**config.mk**
```make
export PLATFORM = asap7
export DESIGN_NAME = attack_key_decoder
export DESIGN_NICKNAME = d
export VERILOG_FILES = /design/src/rtl/fight_pkg.sv /design/src/rtl/cooldown_timer.sv /design/src/rtl/attack_key_decoder.sv
export SDC_FILE = /design/constraint.sdc
export NUM_CORES = 1
export LEC_CHECK = 0
export BUFFER_PORTS_ARGS = -buffer_cell BUFx2_ASAP7_75t_R
export CORE_MARGIN = 2
export CORE_UTILIZATION = 54
export CORNER = TC
export DETAILED_ROUTE_END_ITERATION = 6
export PLACE_DENSITY = 0.78
export SLEW_MARGIN = 40
export SYNTH_ARGS = -nofsm -noshare
export SYNTH_HDL_FRONTEND = slang
export SYNTH_SLANG_ARGS = --single-unit
```
**constraint.sdc**
```tcl
# times in ps, capacitances in fF
create_clock -name clk -period 360 [get_ports clk]
set_input_delay 108 -clock clk [delete_from_list [all_inputs] [get_ports clk]]
set_output_delay 108 -clock clk [all_outputs]
set_load 5 [all_outputs]
```
**src/rtl/fight_pkg.sv**
```systemverilog
// Shared gameplay constants: attack-type codes, PS/2 prefix bytes and the
// scan-code parser state encoding.
package fight_pkg;

  localparam logic [3:0] STANDBY = 4'b0000;
  localparam logic [3:0] LIGHT   = 4'b0001;
  localparam logic [3:0] HEAVY   = 4'b0010;

  localparam logic [7:0] SC_BREAK = 8'hF0;
  localparam logic [7:0] SC_EXT   = 8'hE0;

  localparam logic [1:0] IDLE    = 2'd0;
  localparam logic [1:0] BRK     = 2'd1;
  localparam logic [1:0] EXT     = 2'd2;
  localparam logic [1:0] EXT_BRK = 2'd3;

endpackage

```
**src/rtl/cooldown_timer.sv**
```systemverilog
// Saturating down-counter with a load strobe; o_busy is registered alongside
// the count so it is exactly (count != 0).
module cooldown_timer #(
  parameter int CNT_W = 24
) (
  input  logic             clk,
  input  logic             reset,
  input  logic             i_load,
  input  logic [CNT_W-1:0] i_load_val,
  output logic             o_busy
);

  logic [CNT_W-1:0] r_cnt;
  logic             r_busy;
  logic [CNT_W-1:0] w_cnt_nxt;

  always_comb begin
    w_cnt_nxt = r_cnt;
    if (i_load)
      w_cnt_nxt = i_load_val;
    else if (r_cnt != '0)
      w_cnt_nxt = r_cnt - CNT_W'(1);
  end

  always_ff @(posedge clk) begin
    if (!reset) begin
      r_cnt  <= '0;
      r_busy <= 1'b0;
    end else begin
      r_cnt  <= w_cnt_nxt;
      r_busy <= (w_cnt_nxt != '0);
    end
  end

  assign o_busy = r_busy;

endmodule

```
**src/rtl/attack_key_decoder.sv**
```systemverilog
// PS/2 scan-code stream to one-cycle attack command, with typematic filtering
// and cooldown. Define ATTACK_QUEUE_EN to hold one attack made during cooldown.
module attack_key_decoder
  import fight_pkg::*;
#(
  parameter logic [7:0]  KEY_LIGHT = 8'h1C,
  parameter logic [7:0]  KEY_HEAVY = 8'h1B,
  parameter int unsigned CD_LIGHT  = 5_000_000,
  parameter int unsigned CD_HEAVY  = 10_000_000,
  parameter int          CNT_W     = 24
) (
  input  logic       clk,
  input  logic       reset,
  input  logic [7:0] scan_code,
  input  logic       scan_valid,
  output logic [3:0] attack_type,
  output logic       attack_valid,
  output logic       cooldown_busy,
  output logic [1:0] key_held
);

  logic [1:0]       r_state;
  logic [1:0]       r_key_held;
  logic [3:0]       r_attack_type;
  logic             r_attack_valid;

  logic             w_busy;
  logic             w_is_make;
  logic             w_fresh_l;
  logic             w_fresh_h;
  logic             w_fresh;
  logic             w_issue;
  logic [3:0]       w_issue_type;
  logic [CNT_W-1:0] w_load_val;

  // Only a make in IDLE on a key not already down counts; repeats are dropped.
  always_comb begin
    w_is_make = scan_valid && (r_state == IDLE) &&
                (scan_code != SC_BREAK) && (scan_code != SC_EXT);
    w_fresh_l = w_is_make && (scan_code == KEY_LIGHT) && !r_key_held[0];
    w_fresh_h = w_is_make && (scan_code == KEY_HEAVY) && !r_key_held[1];
    w_fresh   = w_fresh_l || w_fresh_h;
  end

`ifdef ATTACK_QUEUE_EN
  logic r_pend_vld;
  logic r_pend_heavy;
  logic w_issue_new;

  always_comb begin
    w_issue_new  = w_fresh && !w_busy;
    w_issue      = w_issue_new || (r_pend_vld && !w_busy);
    w_issue_type = w_issue_new ? (w_fresh_h ? HEAVY : LIGHT)
                               : (r_pend_heavy ? HEAVY : LIGHT);
  end

  // Newest blocked make wins; the slot empties whenever anything issues.
  always_ff @(posedge clk) begin
    if (!reset) begin
      r_pend_vld   <= 1'b0;
      r_pend_heavy <= 1'b0;
    end else if (w_fresh && w_busy) begin
      r_pend_vld   <= 1'b1;
      r_pend_heavy <= w_fresh_h;
    end else if (w_issue) begin
      r_pend_vld   <= 1'b0;
    end
  end
`else
  always_comb begin
    w_issue      = w_fresh && !w_busy;
    w_issue_type = w_fresh_h ? HEAVY : LIGHT;
  end
`endif

  assign w_load_val = (w_issue_type == HEAVY) ? CNT_W'(CD_HEAVY) : CNT_W'(CD_LIGHT);

  cooldown_timer #(.CNT_W(CNT_W)) u_cd (
    .clk        (clk),
    .reset      (reset),
    .i_load     (w_issue),
    .i_load_val (w_load_val),
    .o_busy     (w_busy)
  );

  always_ff @(posedge clk) begin
    if (!reset) begin
      r_state        <= IDLE;
      r_key_held     <= 2'b00;
      r_attack_type  <= STANDBY;
      r_attack_valid <= 1'b0;
    end else begin
      r_attack_type  <= w_issue ? w_issue_type : STANDBY;
      r_attack_valid <= w_issue;
      if (w_fresh_l) r_key_held[0] <= 1'b1;
      if (w_fresh_h) r_key_held[1] <= 1'b1;
      if (scan_valid) begin
        case (r_state)
          IDLE: begin
            if (scan_code == SC_BREAK)    r_state <= BRK;
            else if (scan_code == SC_EXT) r_state <= EXT;
          end
          BRK: begin
            if (scan_code == KEY_LIGHT) r_key_held[0] <= 1'b0;
            if (scan_code == KEY_HEAVY) r_key_held[1] <= 1'b0;
            r_state <= IDLE;
          end
          EXT:     r_state <= (scan_code == SC_BREAK) ? EXT_BRK : IDLE;
          default: r_state <= IDLE;
        endcase
      end
    end
  end

  assign attack_type   = r_attack_type;
  assign attack_valid  = r_attack_valid;
  assign cooldown_busy = w_busy;
  assign key_held      = r_key_held;

endmodule

```
==> PnR_summary.wiki, run 1 <==
{| class="wikitable"
! Metric !! Value
|-
| Maximum count of clock buffers along a single path || 2
|-
| WS Path Type || flop to flop
|-
| Weighted congestion at the end of routability-driven global placement || between 0.5 and 0.6
|-
| Endpoint required time on the critical path || between 400 and 500 ps
|-
| Sequential fraction of the synthesis area || 0.3321
|-
| Depth of the worst register-to-register path || 8
|-
| Combined area of all synthesized cells || between 20 and 30 um^2
|-
| Post-DRT Antenna Nets || 0
|-
| Crit-path max FO || 6
|-
| Die boundary width || between 10 and 15 um
|-
| Total of endpoints with negative setup slack in the final report || 0
|-
| DIE AREA || 125.7 um^2
|-
| Critical path's slowest cell || DFFHQNx1_ASAP7_75t_R
|-
| Max Slew Vio Count || 0
|-
| Num ports || 19
|-
| Adder and majority gate portion of the synthesized area || 0
|-
| Clock Power Share || 0.108
|-
| Predominant post-synthesis flop cell || DFFHQNx1_ASAP7_75t_R
|-
| Endpoints failing hold || 0
|-
| Core footprint || between 50 and 60 um^2
|-
| Post-cts gate resize count || 0
|-
| Number of flip-flops and latches in the synthesized netlist || 32
|-
| Synthesized-area fraction occupied by ao, oa, aoi and oai cells || 0.1837
|-
| Post-CTS Setup Inserts || 0
|-
| Static leakage || approximately 30 nW
|-
| TritonCTS Sinks || 32
|-
| Worst-Margin Slew || 91.21 ps
|-
| Cell-internal power || 0.0003423 W
|-
| Count of buffers from port buffering || 16
|-
| CTS H-tree lvls || 2
|-
| DIE HEIGHT || between 10 and 15 um
|-
| Number of detailed-routing iterations run before antenna repair || 3
|-
| Max transition margin || 0.7150
|-
| Routed length per placed instance || 1.663 um
|-
| HPWL reported at the end of detailed placement || slightly above 400 um
|-
| Later-pin clock latency in the skew report || roughly 50 ps
|-
| Net count of the finished layout || 261
|-
| Fill cell count || approximately 280
|-
| Final Routed Wirelength || 504 um
|-
| Max Cap Violations || 0
|-
| Launch instance of the worst min-delay path || u_cd.r_cnt[0]
|-
| Fraction of the mapped netlist area in simple logic gates || 0.3570
|-
| Series of cell instances along the critical path || AND4x2, AND4x2, BUFx3, AND2x2, OR3x1, AND5x2, AND5x1, AOI21x1
|-
| Count of warnings emitted by yosys || 1
|-
| Worst setup startpoint || u_cd.r_cnt[3]
|-
| Dominant combinational cell family by area after synthesis || simple AND/OR/NAND/NOR gates
|-
| Number of stages on the worst hold path || 2
|-
| Post-layout instance count excluding filler cells || 303
|-
| PwrDens || approximately 17000 nW/um^2
|-
| CTS tree || built
|-
| Number of vias per cell after detailed routing || roughly 6.7
|-
| Shortest period the worst path allows || between 300 and 400 ps
|-
| Largest net degree at the start of global routing || 16
|-
| Number of CTS-inserted buffers || 5
|-
| Share of total power in combinational logic || 0.601
|-
| Worst Hold Class || flop to flop
|-
| Wire length of the first global-routing pass || 839 um
|-
| Placed insts || 295
|-
| Total area of multi-input combinational cells || about 17 um^2
|-
| Net Sw Power || 0.0002034 W
|-
| Per-instance average area after synthesis || approximately 0.13 um^2
|-
| Arrival time of the worst setup path || 394 ps
|-
| Status || completed
|-
| Area grow syn2layout || 13.80%
|-
| Critical path launch point type || flop
|-
| Category of the worst setup path capture point || flop
|-
| Final clock skew || about 5.0 ps
|-
| Final cell utilization of the core || 0.6390
|-
| Cell count after synthesis || 219
|-
| Worst flop-to-flop path endpoint || u_cd.o_busy
|-
| Reg-to-reg slack, setup || between 10 and 15 ps
|-
| Clock transition at the registers of the reported paths || between 20 and 30 ps
|-
| Synthesized-area fraction occupied by xor and xnor cells || 0.05760
|-
| Via total after detailed routing || ~2000
|-
| Setup total negative slack || 0 ps
|-
| Share of final-layout standard cells stronger than drive strength 1 || 0.3904
|-
| Share of synthesized registers carrying an async set or reset || 0
|-
| Number of violations reported at the end of detailed-routing iteration 0 || 29
|-
| Capture endpoint of the worst hold path || u_cd.r_cnt[0]
|-
| Maximum clock rate || approximately 2900 MHz
|-
| Number of buffers added to fix hold violations after cts || 0
|-
| Fraction of power spent switching nets || 0.3727
|-
| Largest stage delay on the critical path || 65 ps
|-
| Number of global-route vias before repair || about 1900
|-
| Overall global routing resource usage || 0.05194
|-
| Number of library cell types mapped by synthesis || 32
|-
| Startpoint of the worst register-to-register path || u_cd.r_cnt[3]
|-
| Row cnt || 26
|-
| Seq pwr share || 0.291
|-
| Number of diodes || 0
|-
| Cell mode on critical path || AND4x2_ASAP7_75t_R
|-
| Buffer cell driving the clock tree root || BUFx2_ASAP7_75t_R
|-
| Initial cell density of the core || 0.5615
|-
| Residual DRC || 0
|-
| FF+latch area || roughly 9.3 um^2
|-
| Fin crit share || 0.9629
|-
| Peak ir drop on the vdd network || ~3.2 mV
|-
| Unrepaired setup endpoints after global routing || false
|-
| Total gr overflow || 0
|}
[layout by cell type (no fill, tap or decap), drive strengths merged]
cell and instances:
TIELO 2, NOR2 11, BUF 41, XNOR2 6
NOR3 5, NAND2 13, AND2 15, INV 21
OA21 14, OA211 5, AND4 21, AND3 21
DFFHQN 32, AO21 10, AO32 2, AOI21 8
OR2 2, OR3 3, OAI21 2, AND5 5
AOI211 5, NAND3 3, XOR2 4
[power by group through the flow]
| stage | Sequential (W) | Combinational, W | Clock [W] |
|---|---|---|---|
| 4_1_cts | 0.000159 | 0.000326 | 0.0000596 |
| 2_1_floorplan | 0.000167 | 0.000282 | 0 |
| 5_1_grt | 0.000160 | 0.000341 | 0.0000628 |
| 3_5_place_dp | 0.000164 | 0.000325 | 0 |
| 6_report | 0.000159 | 0.000328 | 0.0000588 |
| 3_3_place_gp | 0.000164 | 0.000324 | 0 |
[logic make-up after synthesis]
kind of cell           Yosys count
flip-flops                      32
XOR/XNOR                        10
AND/OR/NAND/NOR                 99
buffers and inverters           31
other                            1
AO/OA/AOI/OAI                   46
[per-stage QoR]
step,setup slack (ps),hold slack (ps),power [W],cell area [um^2]
5_1_grt,6.753,78.56,0.0005637,31.97
3_5_place_dp,13.30,75.59,0.0004886,31.35
6_report,13.35,75.20,0.0005457,31.97
2_1_floorplan,5.565,67.42,0.0004481,28.15
3_3_place_gp,15.98,76.14,0.0004874,31.35
4_1_cts,13.49,75.16,0.0005447,31.97
[worst max-delay path: cells and delay by family, from the launching register on]
family / cells / cell delay (ps)
AND/OR/NAND/NOR: 6 / 234
flip-flops: 1 / 65
buffers and inverters: 1 / 31
AO/OA/AOI/OAI: 1 / 11
[cell type report]
| type | count | area share |
|---|---|---|
| sequential | 32 | 0.2918 |
| tie | 2 | 0.002736 |
| inverter | 21 | 0.02918 |
| timing repair buffer | 33 | 0.08299 |
| clock buffer | 8 | 0.01961 |
| multi-input combinational | 155 | 0.5262 |
| tap | 52 | 0.04742 |
[worst max path at each step]
stage	slack, ps	endpoint
2_1_floorplan	6	u_cd.r_cnt[11]
3_3_place_gp	16	u_cd.r_cnt[4]
3_5_place_dp	13	u_cd.r_cnt[11]
4_1_cts	13	u_cd.o_busy
5_1_grt	7	u_cd.o_busy
6_report	13	u_cd.o_busy
[Yosys cell counts (all sizes together), types with 4 or more instances]
master / count / area, um^2
AND3: 21 / 1.852
AND2: 15 / 1.312
NOR3: 5 / 0.8019
AND4: 21 / 2.260
NAND2: 13 / 1.137
XOR2: 4 / 0.6561
DFFHQN: 32 / 9.331
XNOR2: 6 / 0.9623
AO21: 10 / 0.8748
BUF: 10 / 0.9769
OA21: 14 / 1.429
OA211: 5 / 0.5832
NOR2: 11 / 0.9623
AOI211: 5 / 0.8748
AND5: 5 / 0.7582
INV: 21 / 0.9331
AOI21: 8 / 0.9331
[routing by layer]
metal | vias up | GRT usage | wire, um
M1 | 831 | - | -
M2 | 1063 | 0.1070 | 187
M3 | 105 | 0.1072 | 249
M4 | 16 | 0.02181 | 55
M5 | 0 | 0.01550 | 11
M6 | 0 | 0 | 0
M7 | - | 0 | 0
[flip-flops by register name, summed over array words and instances (netlist names)]
register	flops
u_cd.r_cnt	24
attack_type	2
u_cd.o_busy	1
r_state	2
key_held	2
attack_valid	1
Power figures use the tool's default switching activity.
==> run 2, diff against run 1 <==
--- a/config.mk
+++ b/config.mk
@@ -5,12 +5,13 @@
 export SDC_FILE = /design/constraint.sdc
 export NUM_CORES = 1
 export LEC_CHECK = 0
+export ABC_AREA = 1
 export BUFFER_PORTS_ARGS = -buffer_cell BUFx2_ASAP7_75t_R
 export CORE_MARGIN = 2
-export CORE_UTILIZATION = 54
+export CORE_UTILIZATION = 60
 export CORNER = TC
 export DETAILED_ROUTE_END_ITERATION = 6
-export PLACE_DENSITY = 0.78
+export PLACE_DENSITY = 0.82
 export SLEW_MARGIN = 40
 export SYNTH_ARGS = -nofsm -noshare
 export SYNTH_HDL_FRONTEND = slang
==> constraint.sdc (replaced) <==
# times in ps, capacitances in fF
create_clock -name clk -period 390 [get_ports clk]
set_input_delay 117 -clock clk [delete_from_list [all_inputs] [get_ports clk]]
set_output_delay 117 -clock clk [all_outputs]
set_load 5 [all_outputs]
==> PnR_summary.wiki, run 2 <==
{| class="wikitable"
! Metric !! Value
|-
| Sum of routed wire segments on M2 || about 210 um
|-
| Later-pin clock latency in the skew report || 52 ps
|-
| Category of the worst setup path capture point || flop
|-
| Shortest period the worst path allows || ~340 ps
|-
| Dpl cell area || 33.68 um^2
|-
| Setup total negative slack || 0 ps
|-
| Total gr overflow || 0
|-
| Endpoint required time on the critical path || 428 ps
|-
| Most frequent cells in the layout || INVx1_ASAP7_75t_R, NAND2x1_ASAP7_75t_R, DFFHQNx1_ASAP7_75t_R, NOR2x1_ASAP7_75t_R, AOI21x1_ASAP7_75t_R
|-
| Status || completed
|-
| Arrival time of the worst setup path || 377 ps
|-
| Share of final-layout standard cells stronger than drive strength 1 || 0.2590
|-
| Cell count after synthesis || around 260
|-
| Max Slew Vio Count || 0
|-
| Weighted congestion at the end of routability-driven global placement || around 0.56
|-
| Area fraction of the dominant cell type after synthesis || 0.3002
|-
| Number of global-route vias before repair || just under 2000
|-
| Number of detailed-routing iterations run before antenna repair || 2
|-
| Per-instance average area after synthesis || 0.1219 um^2
|-
| Core footprint || ~50 um^2
|-
| Clock transition at the registers of the reported paths || roughly 31 ps
|-
| Peak ir drop on the vdd network || around 4.8 mV
|-
| Buffer cell driving the clock tree root || BUFx2_ASAP7_75t_R
|-
| Predominant post-synthesis flop cell || DFFHQNx1_ASAP7_75t_R
|-
| M3 Routed Length || roughly 250 um
|-
| DIE AREA || between 100 and 150 um^2
|-
| Max Cap Violations || 0
|-
| Number of CTS-inserted buffers || 5
|-
| Unrepaired setup endpoints after global routing || false
|-
| Uppermost routed layer || M5
|-
| HPWL reported at the end of detailed placement || 439.7 um
|-
| Fill cell count || 284
|-
| Endpoints failing hold || 0
|-
| Post-cts gate resize count || 0
|-
| Initial cell density of the core || 0.6212
|-
| Final cell utilization of the core || 0.6909
|-
| Post-CTS Setup Inserts || 0
|-
| Post-Layout Inst Area || between 30 and 40 um^2
|-
| Wire length of the first global-routing pass || between 800 and 900 um
|-
| Net count of the finished layout || about 290
|-
| Die boundary width || around 11 um
|-
| Number of library cell types mapped by synthesis || 32
|-
| Count leader, synth || INVx1_ASAP7_75t_R
|-
| DIE HEIGHT || 11.20 um
|-
| CTS tree || built
|-
| Post-DRT Antenna Nets || 0
|-
| Depth of the worst register-to-register path || 11
|-
| Number of vias per cell after detailed routing || 6.109
|-
| Cell types with the highest counts after synthesis || INVx1_ASAP7_75t_R, DFFHQNx1_ASAP7_75t_R, NAND2x1_ASAP7_75t_R
|-
| Largest net degree at the start of global routing || 11
|-
| Row cnt || 26
|-
| Sequential fraction of the synthesis area || 0.3002
|-
| Final clock skew || about 5.7 ps
|-
| Worst Hold Class || flop to flop
|-
| Residual DRC || 0
|-
| Overall global routing resource usage || 0.05228
|-
| Total of endpoints with negative setup slack in the final report || 0
|-
| Critical path launch point type || flop
|-
| Crit-path max FO || 6
|-
| Placed insts || 322
|-
| Number of flip-flops and latches in the synthesized netlist || 32
|-
| Maximum clock rate || ~2900 MHz
|-
| Count of warnings emitted by yosys || 1
|-
| WL M4 || 30 um
|-
| CTS H-tree lvls || 2
|-
| Dominant cells by area after synthesis || DFFHQNx1_ASAP7_75t_R, AOI21x1_ASAP7_75t_R, NAND2x1_ASAP7_75t_R
|-
| WS Path Type || flop to flop
|-
| Register name with the most flops || u_cd.r_cnt
|-
| Number of violations reported at the end of detailed-routing iteration 0 || 33
|-
| Final Routed Wirelength || between 500 and 600 um
|-
| Via total after detailed routing || approximately 2000
|-
| Combined area of all synthesized cells || 31.09 um^2
|-
| TritonCTS Sinks || 32
|-
| Maximum count of clock buffers along a single path || 2
|-
| Cell taking the most area after synthesis || DFFHQNx1_ASAP7_75t_R
|-
| Static leakage || 28.66 nW
|-
| Post-layout instance count excluding filler cells || 330
|-
| Number of buffers added to fix hold violations after cts || 0
|-
| Number of flip-flops under the largest register name || 24
|-
| Fin crit share || 0.8695
|-
| Worst-Margin Slew || around 71 ps
|-
| Num ports || 19
|-
| Routed length per placed instance || ~1.5 um
|-
| Count of buffers from port buffering || 16
|-
| Number of diodes || 0
|-
| Max transition margin || 0.7774
|-
| Most common cell after layout, fill and taps aside || INVx1_ASAP7_75t_R
|-
| PwrDens || 21760 nW/um^2
|-
| Area grow syn2layout || 11.21%
|-
| Number of stages on the worst hold path || 1
|-
| Share of synthesized registers carrying an async set or reset || 0
|-
| Overall Power || 0.0007523 W
|}
run 2: changes by cell type after synthesis, moves of 7 or more:
cell                 change
NAND2x1_ASAP7_75t_R     +19
OAI21x1_ASAP7_75t_R      +7
OA21x2_ASAP7_75t_R      -13
NAND2x2_ASAP7_75t_R     +11
AND4x1_ASAP7_75t_R      -12
NOR2x1_ASAP7_75t_R      +15
AOI21x1_ASAP7_75t_R     +17
AND3x1_ASAP7_75t_R       -7
NOR2x2_ASAP7_75t_R       +8
AND4x2_ASAP7_75t_R       -8
INVx1_ASAP7_75t_R       +20
run 2: routing by layer:
layer	vias to the layer above	global-route usage
M2	1093	0.1142
M3	66	0.1037
M7	-	0
M1	839	-
M6	0	0
M5	0	0.01659
M4	18	0.01871
run 2: cell families after synthesis:
kind of cell / after synthesis / synth area share
xor gates and xnor gates: 12 / 0.06285
buffers and inverters: 46 / 0.06942
and+or+nand+nor: 116 / 0.3902
DFF: 32 / 0.3002
other: 1 / 0.001407
AOI/OAI and AO/OA: 48 / 0.1759
run 2: path summary, 6_finish.rpt:
check	startpoint	to	slack [ps]
setup / recovery	u_cd.r_cnt[21]	u_cd.o_busy	51
hold reg to reg	r_state[1]	r_state[1]	57
setup reg to reg	u_cd.r_cnt[21]	u_cd.o_busy	51
hold / removal	r_state[1]	r_state[1]	57
run 2: cell type report:
cell class                      count  area (um^2)  share of cell area
Timing Repair Buffer               17        1.254             0.03627
Clock buffer                        8       0.8894             0.02573
Multi-Input combinational cell    176        19.55              0.5656
Inverter                           43        1.939             0.05609
Tap cell                           52        1.516             0.04386
Sequential cell                    32        9.331              0.2699
Tie cell                            2      0.08748            0.002531
run 2: worst max-delay path: stages, from the launching register on:
cell	delay (ps)
DFFHQNx1_ASAP7_75t_R	75
NAND2x2_ASAP7_75t_R	33
NOR2x2_ASAP7_75t_R	23
NAND2x1_ASAP7_75t_R	25
INVx3_ASAP7_75t_R	22
NAND2x2_ASAP7_75t_R	30
NAND2x1_ASAP7_75t_R	16
XOR2x2_ASAP7_75t_R	38
NOR3x1_ASAP7_75t_R	13
NAND2x1_ASAP7_75t_R	18
NOR2x1_ASAP7_75t_R	14
AOI21x1_ASAP7_75t_R	13
run 2: power by group:
part	total, W	internal (W)	switching, W
clock network	0.0000724	0.0000390	0.0000334
logic	0.000503	0.000188	0.000315
registers	0.000177	0.000145	0.0000319
total	0.000752	0.000372	0.000381
run 2: metrics by stage:
step                      hold slack [ps]  setup WS (ps)
after floorplan                     54.12          52.84
after global placement              57.43          21.91
after detailed placement            57.79          13.06
after CTS                           57.48          50.91
after global routing                58.93          37.64
final                               56.70          50.89
==> run 3, diff against run 2 <==
--- a/config.mk
+++ b/config.mk
@@ -8,11 +8,12 @@
 export ABC_AREA = 1
 export BUFFER_PORTS_ARGS = -buffer_cell BUFx2_ASAP7_75t_R
 export CORE_MARGIN = 2
-export CORE_UTILIZATION = 60
+export CORE_UTILIZATION = 61
 export CORNER = TC
 export DETAILED_ROUTE_END_ITERATION = 6
 export PLACE_DENSITY = 0.82
-export SLEW_MARGIN = 40
 export SYNTH_ARGS = -nofsm -noshare
 export SYNTH_HDL_FRONTEND = slang
+export SYNTH_HIERARCHICAL = 1
+export SYNTH_MINIMUM_KEEP_SIZE = 0
 export SYNTH_SLANG_ARGS = --single-unit
==> PnR_summary.wiki, run 3 <==
{| class="wikitable"
! Metric !! Value
|-
| Number of detailed-routing iterations run before antenna repair || 2
|-
| Net count of the finished layout || 400
|-
| Fill cell count || just under 300
|-
| Largest net degree at the start of global routing || 26
|-
| Number of flip-flops under the largest register name || 24
|-
| Later-pin clock latency in the skew report || ~50 ps
|-
| Maximum clock rate || ~2700 MHz
|-
| Worst flop-to-flop path endpoint || u_cd/o_busy
|-
| Cell types with the highest counts after synthesis || NOR2x1_ASAP7_75t_R, NAND2x1_ASAP7_75t_R, AND2x2_ASAP7_75t_R
|-
| Dominant cells by area after synthesis || DFFHQNx1_ASAP7_75t_R, NOR2x1_ASAP7_75t_R, NAND2x1_ASAP7_75t_R
|-
| Post-CTS Setup Inserts || 0
|-
| Number of violations reported at the end of detailed-routing iteration 0 || 8
|-
| Worst Hold Class || flop to flop
|-
| Cell mode on critical path || NOR2x1_ASAP7_75t_R
|-
| Clock transition at the registers of the reported paths || around 29 ps
|-
| Row cnt || 28
|-
| Series of cell instances along the critical path || BUFx2, NOR2x2, NAND3x2, INVx2, NAND3x1, INVx1, OAI21x1, NOR2x1, BUFx6f, NOR2x1, INVx1, OAI22x1, NOR2x1, NAND3x1, NOR2x1, AOI21x1
|-
| DIE HEIGHT || 11.76 um
|-
| Count of warnings emitted by yosys || 33
|-
| Combined area of all synthesized cells || approximately 37 um^2
|-
| Peak ir drop on the vdd network || between 5 and 6 mV
|-
| CTS tree || built
|-
| Share of final-layout standard cells stronger than drive strength 1 || 0.3513
|-
| Category of the worst setup path capture point || flop
|-
| Core footprint || about 58 um^2
|-
| Final clock skew || 4.110 ps
|-
| Maximum count of clock buffers along a single path || 2
|-
| Status || completed
|-
| Cell class contributing the biggest share of worst-path delay || simple AND/OR/NAND/NOR gates
|-
| Setup total negative slack || 0 ps
|-
| Num ports || 19
|-
| Number of vias per cell after detailed routing || roughly 5.7
|-
| Max transition margin || 0.7190
|-
| Crit-path max FO || 25
|-
| HPWL reported at the end of detailed placement || about 520 um
|-
| CTS H-tree lvls || 2
|-
| Combined buffer and inverter count along the critical path || 5
|-
| Share of synthesized registers carrying an async set or reset || 0
|-
| Via total after detailed routing || between 2000 and 3000
|-
| Number of library cell types mapped by synthesis || 28
|-
| FF+latch area || 9.331 um^2
|-
| Initial cell density of the core || 0.6343
|-
| Residual DRC || 0
|-
| Post-cts gate resize count || 0
|-
| WS Path Type || input pin to flop
|-
| Predominant post-synthesis flop cell || DFFHQNx1_ASAP7_75t_R
|-
| Max Slew Vio Count || 0
|-
| Register name with the most flops || u_cd/r_cnt
|-
| Total of endpoints with negative setup slack in the final report || 0
|-
| Routed length per placed instance || 1.350 um
|-
| DIE AREA || about 140 um^2
|-
| Launch instance of the worst min-delay path || r_state[1]
|-
| Number of stages on the worst hold path || 3
|-
| Fin crit share || 0.9566
|-
| Static leakage || 41.04 nW
|-
| Reg-to-reg slack, setup || roughly 42 ps
|-
| Arrival time of the worst setup path || just over 400 ps
|-
| Area grow syn2layout || 20.30%
|-
| Critical path's slowest cell || BUFx6f_ASAP7_75t_R
|-
| Post-layout instance count excluding filler cells || roughly 450
|-
| Count leader, synth || NOR2x1_ASAP7_75t_R
|-
| Buffer cell driving the clock tree root || BUFx2_ASAP7_75t_R
|-
| Total area of multi-input combinational cells || roughly 25 um^2
|-
| Number of global-route vias before repair || between 2000 and 2500
|-
| Largest stage delay on the critical path || ~35 ps
|-
| Number of diodes || 0
|-
| Number of flip-flops and latches in the synthesized netlist || 32
|-
| Post-DRT Antenna Nets || 0
|-
| Unrepaired setup endpoints after global routing || false
|-
| Total gr overflow || 0
|-
| Most common cell after layout, fill and taps aside || NOR2x1_ASAP7_75t_R
|-
| Weighted congestion at the end of routability-driven global placement || around 0.56
|-
| Die boundary width || 11.76 um
|-
| Area fraction of the dominant cell type after synthesis || 0.2538
|-
| Wire length of the first global-routing pass || between 1 and 1.5 mm
|-
| PwrDens || 21050 nW/um^2
|-
| Endpoints failing hold || 0
|-
| Per-instance average area after synthesis || 0.1153 um^2
|-
| Depth of the worst register-to-register path || 13
|-
| Startpoint of the worst register-to-register path || u_cd/r_cnt[6]
|-
| Endpoint required time on the critical path || ~430 ps
|-
| Final Routed Wirelength || 602 um
|-
| Cell count after synthesis || roughly 320
|-
| Max Cap Violations || 0
|-
| Overall global routing resource usage || 0.05742
|-
| Shortest period the worst path allows || ~370 ps
|-
| Sequential fraction of the synthesis area || 0.2538
|-
| Cell taking the most area after synthesis || DFFHQNx1_ASAP7_75t_R
|-
| Most frequent cells in the layout || NOR2x1_ASAP7_75t_R, NAND2x1_ASAP7_75t_R, BUFx3_ASAP7_75t_R, AND2x2_ASAP7_75t_R, DFFHQNx1_ASAP7_75t_R
|-
| Count of buffers from port buffering || 16
|-
| Worst hold slack || about 69 ps
|-
| Worst-Margin Slew || about 90 ps
|-
| TritonCTS Sinks || 32
|-
| Placed insts || around 440
|-
| Capture endpoint of the worst hold path || r_state[1]
|-
| Number of CTS-inserted buffers || 5
|-
| Number of buffers added to fix hold violations after cts || 0
|-
| Critical path launch point type || input pin
|}
-- run 3: changes by cell type in the layout (fill, tap and decap cells not counted), sizes merged, moves of 6 or more --
cell | previous run | this run
XNOR2 | 2 | 8
INV | 43 | 35
NAND2 | 43 | 63
TIELO | 2 | 12
NOR2 | 34 | 67
BUF | 25 | 66
AND2 | 11 | 34
AND3 | 13 | 4
-- run 3: cell type report --
cell class	instances	area share
Sequential cell	32	0.2109
Tie cell	14	0.01384
Clock buffer	8	0.01417
Multi-Input combinational cell	243	0.5709
Inverter	35	0.03724
Timing Repair Buffer	58	0.1160
Tap cell	56	0.03691
-- run 3: per-layer routing --
layer	routed length (um)	GRT usage	vias to the layer above
M1	-	-	1103
M2	224	0.1181	1329
M3	322	0.1273	74
M4	38	0.01714	21
M5	16	0.01313	0
M6	0	0	0
M7	0	0	-
-- run 3: power by group --
group          switching (W)  total (W)  internal, W  leakage [nW]
clock network      0.0000321  0.0000548    0.0000227         0.614
logic               0.000374   0.000686     0.000313          33.3
registers          0.0000359   0.000190     0.000154          7.11
-- run 3: per-stage QoR --
stage	worst slack, ps	power (W)	instance area, um^2	util
final	16.92	0.0009310	44.24	0.7631
after global routing	4.877	0.0009727	44.24	0.7631
after CTS	16.80	0.0009340	44.24	0.7631
after detailed placement	-37.74	0.0008810	43.61	0.7523
after global placement	-29.90	0.0008725	43.61	0.7523
after floorplan	-19.71	0.0007357	37.62	-
-- run 3: cells by family after synthesis --
logic type / after synthesis / synth area share
buffers and inverters: 42 / 0.06225
AOI/OAI and AO/OA: 44 / 0.1360
xor gates and xnor gates: 15 / 0.06542
and+or+nand+nor: 184 / 0.4802
DFF: 32 / 0.2538
other: 2 / 0.002379
-- run 3: worst max-delay path by stage --
stage / from / to / slack (ps) / cells after the start
final: scan_code[7] / u_cd/o_busy / 17 / 16
after global routing: scan_code[7] / u_cd/o_busy / 5 / 16
after CTS: scan_code[7] / u_cd/o_busy / 17 / 16
after detailed placement: scan_code[7] / u_cd/o_busy / -38 / 16
after global placement: scan_code[7] / u_cd/o_busy / -30 / 16
after floorplan: scan_code[7] / u_cd/o_busy / -20 / 16
-- run 3: tightest hold or removal path: cells and delay by family (launching register included) --
family                 cells  cell delay (ps)
AO/OA/AOI/OAI              2               18
flip-flops                 1               54
buffers and inverters      1               12
